--- src/rtl/instruction_fetch_pkg.sv ---
// Shared types and constants for the fetch stage: slot layout, FSM encoding,
// the decode bubble encoding and the stale-response counter width.
package instruction_fetch_pkg;

   localparam int XLEN = 32;
   localparam logic [XLEN-1:0] NOP_INSTR = 32'h0000_0013;  // addi x0,x0,0

   // Back-to-back redirects while draining can stack up more stale responses
   // than the queue holds, so the drop counter is sized independently.
   localparam int DROP_W = 8;

   typedef enum logic [1:0] {
      BOOT,
      RUN,
      DRAIN
   } fetch_state_t;

   typedef struct packed {
      logic [XLEN-1:0] pc;
      logic [XLEN-1:0] instr;
      logic            filled;
   } fetch_slot_t;

   function automatic logic [XLEN-1:0] word_align(input logic [XLEN-1:0] addr);
      return {addr[XLEN-1:2], 2'b00};
   endfunction

endpackage

--- src/rtl/instruction_fetch_queue.sv ---
// Circular fetch slot buffer: alloc at tail on request accept, fill in order
// from responses, pop at head into IF/ID. Flush frees every slot at once.
module instruction_fetch_queue
   import instruction_fetch_pkg::*;
#(
   parameter int DEPTH = 2
) (
   input  logic                     clk,
   input  logic                     reset,
   input  logic                     flush,
   input  logic                     alloc,
   input  logic [XLEN-1:0]          alloc_pc,
   input  logic                     fill,
   input  logic [XLEN-1:0]          fill_data,
   input  logic                     pop,
   output logic [$clog2(DEPTH):0]   count,
   output logic [$clog2(DEPTH):0]   inflight,
   output fetch_slot_t              head_slot,
   output logic                     full
);

   localparam int PW = $clog2(DEPTH);

   fetch_slot_t   slots [DEPTH];
   logic [PW-1:0] head;
   logic [PW-1:0] tail;
   logic [PW-1:0] fptr;
   logic [PW:0]   used;
   logic [PW:0]   nfilled;

   assign count    = used;
   assign inflight = used - nfilled;
   assign full     = (used == (PW+1)'(DEPTH));

   // A head slot being filled this cycle is presented straight from the
   // response bus so a 1-cycle memory sustains one instruction per cycle.
   always_comb begin
      head_slot = slots[head];
      if (!slots[head].filled) head_slot.instr = fill_data;
      head_slot.filled = (used != '0) && (slots[head].filled || (fill && (fptr == head)));
   end

   always_ff @(posedge clk or posedge reset) begin
      if (reset) begin
         head    <= '0;
         tail    <= '0;
         fptr    <= '0;
         used    <= '0;
         nfilled <= '0;
      end else if (flush) begin
         head    <= '0;
         tail    <= '0;
         fptr    <= '0;
         used    <= '0;
         nfilled <= '0;
      end else begin
         if (alloc) tail <= tail + 1'b1;
         if (fill)  fptr <= fptr + 1'b1;
         if (pop)   head <= head + 1'b1;
         used    <= used + (PW+1)'(alloc) - (PW+1)'(pop);
         nfilled <= nfilled + (PW+1)'(fill) - (PW+1)'(pop);
      end
   end

   // Slot payload needs no reset: occupancy is tracked by the pointers and
   // alloc clears the filled flag before a slot is ever read as valid.
   always_ff @(posedge clk) begin
      if (alloc) begin
         slots[tail].pc     <= alloc_pc;
         slots[tail].filled <= 1'b0;
      end
      if (fill) begin
         slots[fptr].instr  <= fill_data;
         slots[fptr].filled <= 1'b1;
      end
   end

endmodule

--- src/rtl/instruction_fetch.sv ---
// IF stage with IF/ID register: owns the PC, issues in-order imem requests,
// drops responses orphaned by a redirect and feeds decode one word per cycle.
module instruction_fetch
   import instruction_fetch_pkg::*;
#(
   parameter int                  WORD_SIZE   = XLEN,
   parameter logic [WORD_SIZE-1:0] RESET_PC   = '0,
   parameter int                  QUEUE_DEPTH = 2
) (
   input  logic                 clk,
   input  logic                 reset,
   output logic                 ImemReqValid,
   input  logic                 ImemReqReady,
   output logic [WORD_SIZE-1:0] ImemAddr,
   input  logic                 ImemRespValid,
   input  logic [WORD_SIZE-1:0] ImemRespData,
   input  logic                 StallD,
   input  logic                 RedirectValid,
   input  logic [WORD_SIZE-1:0] RedirectPC,
   output logic [WORD_SIZE-1:0] InstrD,
   output logic [WORD_SIZE-1:0] PCD,
   output logic [WORD_SIZE-1:0] PCPlus4D,
   output logic                 ValidD
);

   localparam int PW = $clog2(QUEUE_DEPTH);

   fetch_state_t        state;
   logic [WORD_SIZE-1:0] pc;
   logic [DROP_W-1:0]    drop_cnt;
   logic [DROP_W-1:0]    drop_next;

   logic [PW:0]  q_count;
   logic [PW:0]  q_inflight;
   fetch_slot_t  head_slot;
   logic         q_full;

   logic accept;
   logic resp_drop;
   logic resp_fill;
   logic pop;

   assign ImemReqValid = (state != BOOT) && !RedirectValid && !q_full;
   assign ImemAddr     = pc;
   assign accept       = ImemReqValid && ImemReqReady;

   // Responses owed to requests issued before a redirect arrive first and
   // are discarded; only once the debt is paid do responses fill slots.
   assign resp_drop = ImemRespValid && (drop_cnt != '0);
   assign resp_fill = ImemRespValid && (drop_cnt == '0) && (q_inflight != '0);
   assign pop       = !RedirectValid && !StallD && head_slot.filled;

   always_comb begin
      drop_next = drop_cnt - DROP_W'(resp_drop);
      if (RedirectValid)
         drop_next = drop_next + DROP_W'(q_inflight) - DROP_W'(resp_fill);
   end

   instruction_fetch_queue #(
      .DEPTH(QUEUE_DEPTH)
   ) u_queue (
      .clk       (clk),
      .reset     (reset),
      .flush     (RedirectValid),
      .alloc     (accept),
      .alloc_pc  (pc),
      .fill      (resp_fill),
      .fill_data (ImemRespData),
      .pop       (pop),
      .count     (q_count),
      .inflight  (q_inflight),
      .head_slot (head_slot),
      .full      (q_full)
   );

   always_ff @(posedge clk or posedge reset) begin
      if (reset) begin
         state    <= BOOT;
         pc       <= RESET_PC;
         drop_cnt <= '0;
      end else begin
         drop_cnt <= drop_next;
         if (RedirectValid)
            pc <= word_align(RedirectPC);
         else if (accept)
            pc <= pc + WORD_SIZE'(4);
         case (state)
            BOOT:    state <= RUN;
            RUN:     if (RedirectValid && (drop_next != '0)) state <= DRAIN;
            DRAIN:   if (drop_next == '0) state <= RUN;
            default: state <= BOOT;
         endcase
      end
   end

   // IF/ID register: redirect squashes even a stalled decode slot.
   always_ff @(posedge clk or posedge reset) begin
      if (reset) begin
         InstrD   <= NOP_INSTR;
         PCD      <= '0;
         PCPlus4D <= WORD_SIZE'(4);
         ValidD   <= 1'b0;
      end else if (RedirectValid) begin
         InstrD <= NOP_INSTR;
         ValidD <= 1'b0;
      end else if (!StallD) begin
         if (head_slot.filled) begin
            InstrD   <= head_slot.instr;
            PCD      <= head_slot.pc;
            PCPlus4D <= head_slot.pc + WORD_SIZE'(4);
            ValidD   <= 1'b1;
         end else begin
            InstrD <= NOP_INSTR;
            ValidD <= 1'b0;
         end
      end
   end

   a_resp_owed: assert property (@(posedge clk) disable iff (reset)
      ImemRespValid |-> ((q_inflight != '0) || (drop_cnt != '0)));

   a_count_bound: assert property (@(posedge clk) disable iff (reset)
      q_count <= (PW+1)'(QUEUE_DEPTH));

endmodule

--- config.mk ---
export PLATFORM = asap7
export DESIGN_NAME = instruction_fetch
export DESIGN_NICKNAME = d
export VERILOG_FILES = /design/src/rtl/instruction_fetch_pkg.sv /design/src/rtl/instruction_fetch_queue.sv /design/src/rtl/instruction_fetch.sv
export SDC_FILE = /design/constraint.sdc
export NUM_CORES = 1
export LEC_CHECK = 0
export ABC_AREA = 1
export ABC_CLOCK_PERIOD_IN_PS = 510
export BUFFER_PORTS_ARGS = -buffer_cell BUFx3_ASAP7_75t_R
export CAP_MARGIN = 10
export CORE_MARGIN = 0.75
export CORE_UTILIZATION = 59
export CORNER = BC
export CTS_CLUSTER_DIAMETER = 10
export DETAILED_ROUTE_END_ITERATION = 6
export PLACE_DENSITY = 0.83
export SLEW_MARGIN = 20
export SYNTH_ARGS = -nofsm -noshare
export SYNTH_HDL_FRONTEND = slang
export SYNTH_SLANG_ARGS = --single-unit
--- constraint.sdc ---
# times in ps, capacitances in fF
create_clock -name clk -period 510 [get_ports clk]
set_input_delay 51 -clock clk [delete_from_list [all_inputs] [get_ports clk]]
set_output_delay 51 -clock clk [all_outputs]
set_load 2 [all_outputs]
* After elaboration in Yosys (flattened, before gate mapping)
Memories as Yosys holds them, arrays and structs flattened. Index checks and enable logic that the tools add are counted.
Storage, ports and cells: register bits after elaboration 146, memory bits (writable) 130, bits of input ports 70, output and inout bits 130, logic and storage cells 88, memories 1
Cells by class: $add $sub $neg 13, equality and inequality tests 7, muxes and demuxes 25, bitwise gates (word level) 2, reduce and logical (&&, ||, !) cells 28
Memory list:
- u_queue.slots | depth 2, width 65, read ports 1, clocked after memory_dff 0, write ports 2, RTL line instruction_fetch_queue.sv:24 | fetch_slot_t slots [DEPTH];
Operators by type and width (number):
- 2-to-1 mux 32 bit | 6
- adder 32 x 3 -> 32 bit (second input constant) | 2
- zero test 8 bit | 2
- nonzero test 8 bit | 2
- subtractor 8 x 1 -> 8 bit | 2
- 2-to-1 mux 1 bit | 13
- nonzero test 2 bit | 6
- logical AND 1 bit | 11
- adder 8 x 2 -> 8 bit | 1
- 2-to-1 mux 2 bit | 4
- 2-to-1 mux 8 bit | 1
- case mux 2 bit (3 select lines) | 1
- adder 2 x 1 -> 2 bit | 2
- == test 2 bit (second input constant) | 2
- != test 2 bit (second input constant) | 2
- subtractor 2 x 1 -> 2 bit | 2
- adder 1 bit (second input constant) | 3
- zero test 1 bit | 3
- AND reduction 3 bit | 1
- == test 2 x 1 -> 1 bit (second input constant) | 1
- zero test 2 bit | 1
- != test 2 x 1 -> 1 bit (second input constant) | 1
- NOT 1 bit | 2
- AND reduction 2 bit | 1
- other kinds (3) | 3

* Logic depth before layout (Yosys ltp)
Gate-level depths: netlist of the first run.
depth after elaboration 10, mapped depth 20, gate-level depth less buffers 20

* Cells and area by module
A second synthesis of the first run with hierarchy kept.
Second synthesis, totals: cell total of the unflattened synthesis 1678, area total of the unflattened synthesis 212.285 sq um
Modules (own cells, without submodules):
- instruction_fetch | instances 1, cells each 887, area an instance 117.967 sq um, seq. area each 51.176 sq um
- instruction_fetch_queue | instances 1, cells each 791, area an instance 94.318 sq um, seq. area each 40.562 sq um

* Worst setup path after synthesis of the first run
Ideal clock, no wire load.
path kind register to register, start register drop_cnt[3], end register state[0], library setup time 15.0 ps, arrival time 299.7 ps, data required time 495.0 ps, setup slack 195.3 ps, stages on the path, launching flop included 20, buffers on the path 0, period minus slack after synthesis 314.7 ps, cells stage by stage DFFASRHQNx1 NAND2x1 NOR2x1 AOI21x1 NAND3x1 NAND2x2 INVx2 NAND2x2 NAND2x2 INVx2 NOR2x1 INVx1 NOR2x1 INVx1 OAI21x1 NAND2x1 OAI21x1 OAI21x1 NAND2x1 NAND2x1
Between the ends: cells in the longest elaborated chain, start to end 10, elaborated cells on any way between the ends 15, those cells by class 3 x add/sub; 2 x eq/ne; 1 x mux; 9 x reduce/logical
Ends and longest elaborated chain:
- from (decl) | RTL line instruction_fetch.sv:30 | logic [DROP_W-1:0] drop_cnt;
- from (signal assigned) | RTL line instruction_fetch.sv:82 | drop_cnt <= drop_next;
- nonzero test 8 bit | RTL line instruction_fetch.sv:49 | assign resp_drop = ImemRespValid && (drop_cnt != '0);
- logical AND 1 bit | RTL line instruction_fetch.sv:49
- subtractor 8 x 1 -> 8 bit | RTL line instruction_fetch.sv:54 | drop_next = drop_cnt - DROP_W'(resp_drop);
- adder 8 x 2 -> 8 bit | RTL line instruction_fetch.sv:56 | drop_next = drop_next + DROP_W'(q_inflight) - DROP_W'(resp_fill);
- subtractor 8 x 1 -> 8 bit | RTL line instruction_fetch.sv:56
- 2-to-1 mux 8 bit (*) | RTL line instruction_fetch.sv:55 | if (RedirectValid)
- nonzero test 8 bit | RTL line instruction_fetch.sv:89 | RUN: if (RedirectValid && (drop_next != '0)) state <= DRAIN;
- logical AND 1 bit | RTL line instruction_fetch.sv:89
- != test 2 bit (no source line)
- AND reduction 2 bit (no source line) (*)
- to (signal assigned) | RTL line instruction_fetch.sv:89
- to (signal assigned) | RTL line instruction_fetch.sv:90 | DRAIN: if (drop_next == '0) state <= RUN;
- to (signal assigned) | RTL line instruction_fetch.sv:91 | default: state <= BOOT;
- to (decl) | RTL line instruction_fetch.sv:28 | fetch_state_t state;
Every way passes the cells marked *; elsewhere a longest branch is shown, timed or not. A chain may end at the register's enable or synchronous reset.

* Worst setup path after layout of the first run
start register u_queue.head, end register PCPlus4D[17]
Between the ends: cells in the longest elaborated chain, start to end 5, elaborated cells on any way between the ends 7, those cells by class 1 x add/sub; 1 x eq/ne; 4 x reduce/logical; 1 x memory
Ends and longest elaborated chain:
- from (decl) | RTL line instruction_fetch_queue.sv:25 | logic [PW-1:0] head;
- from (signal assigned) | RTL line instruction_fetch_queue.sv:59 | if (pop) head <= head + 1'b1;
- branches (longest 5 deep; another with memory (2 x 65 bit))
- to (signal assigned) | RTL line instruction_fetch.sv:110 | PCPlus4D <= head_slot.pc + WORD_SIZE'(4);
- to (decl) | RTL line instruction_fetch.sv:22 | output logic [WORD_SIZE-1:0] PCPlus4D,
Parallel ways; which one is timed is not known.

==> run_results.csv, run 1 <==
group,metric,value,unit
floorplan,coreArea,331.2,sq um
synth,ys.flop_type,"DFFASRHQNx1",
worst_setup_path,start_kind,"register",
clocking,clkLatencyLatePin,75,ps
worst_setup_path,arrival,483,ps
detailed_routing,num_vias,14082,
timing,finalSetupViolations,0,
detailed_routing,wl_per_cell,1.857,um
placed_design,postPlaceCellArea,220.0,sq um
global_route,groute.usage.overall,0.1173,
power_and_ir_drop,p_int,2.109,mW
detailed_routing,vias_per_cell,6.856,
clocking,cts_sinks,266,
timing,worst_slack,87.19,ps
synth,synth.area.top_cells,"DFFASRHQNx1 (27%), DFFHQNx1 (19%), AO21x1 (11%)",
timing,slew_violations,0,
floorplan,design.die.area,393.8,sq um
layout,n_antenna_cell,0,
timing,skew,5.261,ps
synth,syn-cell-area,198.6,sq um
timing,relSlewSlack,0.3188,
clocking,cts_tree,"built",
worst_setup_path,critPathKind,"reg2reg",
layout,final_area,235.8,sq um
hold_path,hold_path.class,"in2reg",
synth,yosysUniqueCellTypes,41,
global_route,grt_pass1_vias,13152,
floorplan,row_count,67,
synth,yosysWarnings,1,
clocking,path_clk_slew,12,ps
synth,synthTopCellsByCount,"AO21x1 (249), NOR2x1 (226), INVx1 (198), DFFASRHQNx1 (140), DFFHQNx1 (126)",
detailed_routing,drtAntennaViolNets,0,
synth,async_flop_share,0.5263,
clocking,hold_buffers,93,
worst_setup_path,cp_max_fo,36,
timing,finalCritPeriodShare,0.8290,
detailed_routing,wl_m3,1848,um
status,outcome,"completed",
worst_setup_path,endpoint_kind,"register",
timing,worst_pin_slew,218.0,ps
worst_setup_path,required,570,ps
global_route,overflow,0,
layout,nNetsFinal,1966,
timing,max_freq,2365,MHz
timing,grt_setup_unrepaired,"false",
run,cap_violations,0,
power_and_ir_drop,power_leakage,129.5,nW
clocking,cts_root_buf,"BUFx4",
power_and_ir_drop,p_sw_frac,0.3497,
clocking,cts_max_path_buffers,3,
detailed_routing,drcViolationCount,0,
detailed_routing,first_iter_violations,265,
detailed_routing,wl_m2,1395,um
clocking,numCtsBuffers,31,
timing,fin_tns_setup,0,ps
placed_design,gp_congestion,0.5617,
power_and_ir_drop,pwr-share-seq,0.384,
layout,area_growth,18.74,%
layout,fillerInstances,1622,
synth,yosysMostFrequentCell,"AO21x1",
clocking,htree_levels,1,
layout,drive_above_1_share,0.3021,
power_and_ir_drop,switchingPower,1.134,mW
clocking,cts_resized,0,
timing,finalHoldViolCount,0,
detailed_routing,totalWireLength,3814,um
timing,fin_crit,422.8,ps
timing,holdWs,4.324,ps
placed_design,port-buffer-count,191,
synth,yosysSeqAreaShare,0.4523,
placed_design,hpwlAfterDp,2588,um
synth,synth_top_cell_area_share,0.2673,
power_and_ir_drop,vdd_drop_max,4.119,mV
clocking,cts_setup_buffers,0,
global_route,grt_max_degree,76,
floorplan,initial_core_util,0.5996,
floorplan,die_y,19.84,um
synth,syn_inst,1499,
layout,regArea,89.81,sq um
detailed_routing,first_pass_iters,4,
global_route,grt_pass1_wl,6193,um
placed_design,dp.cells,1891,
floorplan,die_w,19.84,um
synth,yosysTopAreaCell,"DFFASRHQNx1",
placed_design,dp_slack,79.18,ps
power_and_ir_drop,p_per_area,13760,nW/um^2
synth,ys_seq_elements,266,
power_and_ir_drop,clockPowerShare,0.197,
synth,synth_area_per_cell,0.1325,sq um
power_and_ir_drop,p_comb_frac,0.419,
detailed_routing,route.m4.wl,438,um
layout,multi_input_area,92.80,sq um
layout,stdcell_count,2054,
floorplan,ioPinCount,200,
[layer usage]
layer  up-vias  part of all wire  GRT usage
M7           -                 0          0
M6           0                 0          0
M5           0             0.035    0.02449
M4         144              0.11    0.02580
M3         895              0.48     0.2386
M2        7557              0.37     0.2851
M1        5486                 -          -
[state kept, by name, summed over array words and instances (netlist names), 2 cells and up]
| register | cells |
|---|---|
| u_queue.slots | 126 |
| InstrD | 32 |
| ImemAddr | 30 |
| PCD | 30 |
| PCPlus4D | 30 |
| drop_cnt | 8 |
| state | 2 |
| u_queue.count | 2 |
| u_queue.nfilled | 2 |
[power groups by stage]
| stage | sequential, mW | combinational (mW) | clock, mW |
|---|---|---|---|
| after floorplan | 1.25 | 1.07 | 0 |
| after global placement | 1.26 | 1.32 | 0 |
| after detailed placement | 1.26 | 1.34 | 0 |
| after CTS | 1.25 | 1.36 | 0.643 |
| after global routing | 1.26 | 1.42 | 0.668 |
| final | 1.25 | 1.36 | 0.640 |
[per-stage QoR]
stage,utilization,power [mW]
after detailed placement,0.6645,2.601
final,0.7119,3.244
after floorplan,-,2.318
after global routing,0.7119,3.350
after global placement,0.6645,2.584
after CTS,0.7083,3.247
[final timing paths]
| path | start | end | slack (ps) | cells past startpoint |
|---|---|---|---|---|
| min in group asynchronous | reset | PCPlus4D[6] | 11 | 4 |
| hold / removal | ImemRespData[21] | u_queue.slots[0][22] | 4 | 3 |
| max in group asynchronous | reset | PCD[25] | 400 | 5 |
| setup / recovery | u_queue.head | PCPlus4D[17] | 87 | 13 |
| setup reg to reg | u_queue.head | PCPlus4D[17] | 87 | 13 |
| hold reg to reg | u_queue.slots[1][0] | u_queue.slots[1][0] | 34 | 1 |
[area by class of cell]
cell class / count / share of cell area
well taps: 134 / 0.01657
multi-input cells: 934 / 0.3936
repair buffers: 310 / 0.1098
inverters: 207 / 0.03915
tie cells: 146 / 0.02709
flip-flops and latches: 266 / 0.3810
clock inverters: 4 / 0.001113
clock buffers: 53 / 0.03173
[worst max-delay path, cell delays in order (launching register included)]
cell         delay [ps]
DFFASRHQNx1          43
BUFx3                37
INVx2                25
BUFx3                36
AO21x1               28
INVx1                 9
AO21x1               12
AO21x1               13
NAND2x1              17
NOR2x2               50
INVx2                65
AO21x1               32
AO21x1               20
OAI21x1               6
[cells in the final DEF (no fill, tap or decap), drive strengths merged, types with 48 or more instances in the layout]
| cell | synthesis | layout |
|---|---|---|
| BUF | 90 | 363 |
| AO21 | 251 | 251 |
| NOR2 | 230 | 230 |
| INV | 207 | 211 |
| DFFASRHQN | 140 | 140 |
| TIEHI | 1 | 140 |
| DFFHQN | 126 | 126 |
| NAND2 | 82 | 82 |
| AND2 | 61 | 61 |
| OA21 | 52 | 52 |
| OAI21 | 48 | 48 |
[cells by family after synthesis]
group           Yosys count  synth area share
compound gates          450            0.2289
xor+xnor                 41           0.03319
buf+inv                 297           0.08056
flops                   266            0.4523
other cells               2         0.0004406
simple gates            443            0.2046
(Power assumes the default switching activity.)
==> run 2: changes to the inputs <==
- ABC_CLOCK_PERIOD_IN_PS: 510 -> 350
- CORE_UTILIZATION: 59 -> 53
- PLACE_DENSITY: 0.83 -> 0.78
- clock period: 510 -> 350 ps (I/O delays scaled with it)
==> run_results.csv, run 2 (same netlist as run 1, synthesis figures left out) <==
group,metric,value,unit
floorplan,row_count,71,
timing,holdWs,4.526,ps
timing,max_freq,2964,MHz
worst_setup_path,startpoint,"u_queue.head",
layout,final_common_cell,"AO21x1",
placed_design,dp_slack,9.367,ps
clocking,cts_sinks,266,
global_route,grtUsagem3,0.2348,
timing,grt_setup_unrepaired,"false",
detailed_routing,first_iter_violations,342,
detailed_routing,drcViolationCount,0,
power_and_ir_drop,p_per_area,19330,nW/um^2
power_and_ir_drop,power,4.745,mW
clocking,htree_levels,1,
detailed_routing,first_pass_iters,4,
floorplan,die_y,20.86,um
status,outcome,"completed",
layout,area_growth,23.65,%
worst_setup_path,endpoint_kind,"register",
layout,final_area,245.5,sq um
global_route,grt_pass1_wl,6636,um
worst_setup_path,rr_endpoint,"PCPlus4D[27]",
layout,largest-register,"u_queue.slots",
timing,finalHoldViolCount,0,
clocking,numCtsBuffers,30,
worst_setup_path,cp_max_fo,9,
global_route,groute.usage.overall,0.1145,
layout,drive_above_1_share,0.3444,
floorplan,die_w,20.86,um
global_route,overflow,0,
timing,fin_tns_setup,0,ps
clocking,cts_tree,"built",
global_route,grt_max_degree,66,
timing,finalCritPeriodShare,0.9639,
placed_design,gp_congestion,0.5584,
layout,final_core_util,0.6624,
timing,fin_crit,337.4,ps
global_route,grt.busiest_layer,"M2",
floorplan,coreArea,370.6,sq um
timing,relSlewSlack,0.3470,
worst_setup_path,required,411,ps
layout,n_antenna_cell,0,
worst_setup_path,endpoint,"PCPlus4D[27]",
timing,worst_pin_slew,209.0,ps
worst_setup_path,critPathKind,"reg2reg",
timing,finalSetupViolations,0,
layout,largest_register_ffs,126,
placed_design,postPlaceCellArea,222.3,sq um
run,cap_violations,0,
layout,final_cell_mix,"AO21x1 (249), NOR2x1 (224), BUFx2 (222), BUFx3 (215), INVx1 (199)",
floorplan,initial_core_util,0.5358,
timing,worst_slack,12.62,ps
clocking,cts_root_buf,"BUFx4",
placed_design,dp.cells,1914,
floorplan,design.die.area,434.9,sq um
global_route,grtUsagem4,0.02059,
detailed_routing,vias_per_cell,6.676,
timing,slew_violations,0,
layout,nNetsFinal,2090,
global_route,grt_pass1_vias,13880,
power_and_ir_drop,vdd_drop_max,5.807,mV
worst_setup_path,arrival,398,ps
global_route,gr-usage-m2,0.2778,
worst_setup_path,worst-r2r-setup-slack,13,ps
worst_setup_path,rr_worst_depth,15,
layout,reg_top3,"u_queue.slots x126, InstrD x32",
detailed_routing,totalWireLength,4084,um
clocking,path_clk_slew,12,ps
worst_setup_path,start_kind,"register",
worst_setup_path,r2r_start,"u_queue.head",
layout,stdcell_count,2186,
detailed_routing,num_vias,14593,
detailed_routing,wl_per_cell,1.868,um
clocking,clkLatencyLatePin,77,ps
placed_design,port-buffer-count,191,
clocking,cts_max_path_buffers,3,
power_and_ir_drop,power_leakage,137.0,nW
detailed_routing,drtAntennaViolNets,0,
floorplan,ioPinCount,200,
timing,skew,6.128,ps
hold_path,min_from,"RedirectValid",
hold_path,hold_path.class,"in2reg",
placed_design,hpwlAfterDp,2780,um
## run 2: metal layers
layer | vias up | wire [um]
M1 | 5735 | -
M4 | 151 | 404
M2 | 7845 | 1531
M7 | - | 0
M6 | 0 | 0
M5 | 0 | 138
M3 | 862 | 2009
## run 2: worst min path at each step
stage	cells past startpoint	to
6_report	4	drop_cnt[0]
5_1_grt	6	ImemAddr[28]
4_1_cts	6	ImemAddr[28]
3_5_place_dp	1	u_queue.slots[0][0]
3_3_place_gp	1	u_queue.slots[0][0]
2_1_floorplan	1	u_queue.slots[0][0]
## run 2: layout make-up
| cell class | count | area [sq um] |
|---|---|---|
| Clock buffer | 50 | 6.867 |
| Clock inverter | 6 | 0.3645 |
| Fill cell | 1849 | 125.1 |
| Inverter | 207 | 9.244 |
| Multi-Input combinational cell | 934 | 92.82 |
| Sequential cell | 266 | 89.81 |
| Tap cell | 142 | 4.141 |
| Tie cell | 146 | 6.386 |
| Timing Repair Buffer | 435 | 35.87 |
## run 2: repair_timing
action | 4_1_cts | 5_1_grt
setup buffers | 0 | 6
gates resized for setup | 0 | 2
endpoints found under the hold margin | 152 | 0
hold buffers | 210 | 0
endpoints found under the setup margin | 0 | 14
## run 2: worst max-delay path: stages, from the launching register on
cell	delay, ps
DFFASRHQNx1	50
BUFx3	24
AND2x2	18
AO21x2	23
NOR2x2	14
AND2x4	17
NAND2x2	9
NOR2x2	13
AND3x4	25
AND3x1	27
AND3x2	36
NAND2x2	13
INVx3	12
NAND2x2	8
OR3x1	21
NAND2x1	8
## run 2: power by group
group	total, mW	internal, mW	switching [mW]
logic	2.05	1.02	1.03
registers	1.81	1.57	0.234
clock network	0.889	0.481	0.408
==> run 3: changes to the inputs <==
- SETUP_SLACK_MARGIN: default -> 20.0
==> run_results.csv, run 3 (same netlist as run 1, synthesis figures left out) <==
group,metric,value,unit
clocking,cts_sinks,266,
power_and_ir_drop,vdd_drop_max,5.902,mV
timing,grt_setup_unrepaired,"true",
timing,finalCritPeriodShare,0.9299,
timing,finalHoldViolCount,0,
worst_setup_path,cp_max_fo,7,
detailed_routing,vias_per_cell,6.683,
layout,largest-register,"u_queue.slots",
clocking,cts_root_buf,"BUFx4",
layout,largest_register_ffs,126,
layout,drive_above_1_share,0.3504,
clocking,htree_levels,1,
global_route,groute.usage.overall,0.1143,
layout,final_cell_mix,"AO21x1 (249), BUFx3 (225), NOR2x1 (223), BUFx2 (222), INVx1 (199)",
power_and_ir_drop,p_int,3.089,mW
worst_setup_path,critPathKind,"reg2reg",
worst_setup_path,arrival,387,ps
timing,fin_crit,325.5,ps
clocking,cts_max_path_buffers,3,
timing,worst_pin_slew,212.7,ps
global_route,grt_pass1_wl,6633,um
worst_setup_path,crit_chain,"NOR2x1 -> AND2x2 -> AND3x1 -> AND3x2 -> AND3x2 -> AND2x2 -> AND4x2 -> NAND3x2 -> NOR2x1 -> XOR2x2 -> AO21x1",
floorplan,coreArea,370.6,sq um
worst_setup_path,start_kind,"register",
timing,finalSetupViolations,0,
detailed_routing,drcViolationCount,0,
run,cap_violations,0,
hold_path,hold_path.class,"in2reg",
detailed_routing,first_pass_iters,4,
detailed_routing,wl_per_cell,1.867,um
status,outcome,"completed",
timing,holdWs,5.665,ps
placed_design,gp_congestion,0.5584,
power_and_ir_drop,p_sw_frac,0.3524,
power_and_ir_drop,power_leakage,138.3,nW
worst_setup_path,required,411,ps
clocking,cts_tree,"built",
layout,n_antenna_cell,0,
floorplan,die_w,20.86,um
global_route,grt_max_degree,66,
layout,final_common_cell,"AO21x1",
layout,nNetsFinal,2101,
detailed_routing,first_iter_violations,345,
power_and_ir_drop,pwr-share-seq,0.379,
floorplan,design.die.area,434.9,sq um
power_and_ir_drop,switchingPower,1.681,mW
worst_setup_path,critPathMaxStageDelay,51,ps
layout,area_growth,24.28,%
power_and_ir_drop,p_comb_frac,0.435,
clocking,path_clk_slew,12,ps
floorplan,row_count,71,
layout,reg_top3,"u_queue.slots x126, InstrD x32",
power_and_ir_drop,clockPowerShare,0.186,
clocking,numCtsBuffers,30,
timing,max_freq,3072,MHz
timing,slew_violations,0,
worst_setup_path,endpoint_kind,"register",
global_route,overflow,0,
floorplan,die_y,20.86,um
detailed_routing,drtAntennaViolNets,0,
placed_design,port-buffer-count,191,
floorplan,ioPinCount,200,
timing,relSlewSlack,0.3355,
worst_setup_path,slowest_stage,"DFFASRHQNx1",
detailed_routing,totalWireLength,4101,um
global_route,grt_pass1_vias,13908,
placed_design,hpwlAfterDp,2780,um
timing,fin_tns_setup,0,ps
timing,skew,6.474,ps
floorplan,initial_core_util,0.5358,
power_and_ir_drop,p_per_area,19330,nW/um^2
clocking,clkLatencyLatePin,77,ps
detailed_routing,num_vias,14683,
run 3: changes by cell type in the layout (fill, tap and decap cells not counted):
cell,before,now
NAND2x2,7,8
NOR2x1,224,223
BUFx3,215,225
AND3x2,3,5
NAND2x1,75,74
BUFx4f,4,5
AND3x1,20,17
AND3x4,1,2
NOR2x2,6,7
run 3: layout make-up:
type | count | area (sq um)
sequential | 266 | 89.81
fill | 1848 | 123.8
tie | 146 | 6.386
multi-input combinational | 934 | 93.08
clock buffer | 50 | 6.867
inverter | 207 | 9.244
clock inverter | 6 | 0.3645
tap | 142 | 4.141
timing repair buffer | 446 | 36.86
run 3: path summary, 6_finish.rpt:
| kind | start | to | cells after the start | slack, ps |
|---|---|---|---|---|
| min reg2reg | u_queue.slots[0][0] | u_queue.slots[0][0] | 1 | 34 |
| min in group asynchronous | reset | InstrD[1] | 6 | 11 |
| max in group asynchronous | reset | ImemAddr[23] | 7 | 263 |
| max reg2reg | ImemAddr[3] | ImemAddr[31] | 11 | 25 |
| min | RedirectPC[24] | ImemAddr[24] | 6 | 6 |
| max | ImemAddr[3] | ImemAddr[31] | 11 | 25 |
run 3: timing repair:
action                                  4_1_cts  5_1_grt
pin swaps                                     1        7
hold buffers                                210        0
hold endpoints to repair                    152        0
gates resized for setup                       4        6
endpoints found under the setup margin       24       17
setup buffers                                 5       12
run 3: per-layer routing:
layer | share of wire | wire length [um] | up-vias | GRT usage
M1 | - | - | 5757 | -
M2 | 0.37 | 1534 | 7927 | 0.2776
M3 | 0.49 | 2023 | 852 | 0.2343
M4 | 0.099 | 406 | 147 | 0.02059
M5 | 0.033 | 136 | 0 | 0.02646
M6 | 0 | 0 | 0 | 0
M7 | 0 | 0 | - | 0
run 3: power by group through the flow:
stage | combinational [mW] | clock (mW) | sequential [mW]
finish | 2.08 | 0.889 | 1.81
global route | 2.17 | 0.929 | 1.82
CTS | 2.05 | 0.894 | 1.81
floorplan | 1.56 | 0 | 1.82
detailed placement | 1.98 | 0 | 1.84
global placement | 1.95 | 0 | 1.83
run 3: worst max-delay path, delay by kind of cell, from the launching register on:
family / cells / cell delay [ps]
AOI/OAI and AO/OA: 1 / 13
DFF: 1 / 51
xor gates and xnor gates: 1 / 28
and+or+nand+nor: 9 / 214
run 3: metrics by stage:
step	std cells	total power [mW]	utilization	setup WS, ps	cell area (sq um)
2_1_floorplan	1643	3.375	-	35.35	204.9
3_3_place_gp	1914	3.785	0.5998	13.15	222.3
3_5_place_dp	1914	3.810	0.5998	9.367	222.3
4_1_cts	2185	4.753	0.6624	18.80	245.5
5_1_grt	2197	4.927	0.6658	17.68	246.8
6_report	2197	4.770	0.6658	24.52	246.8
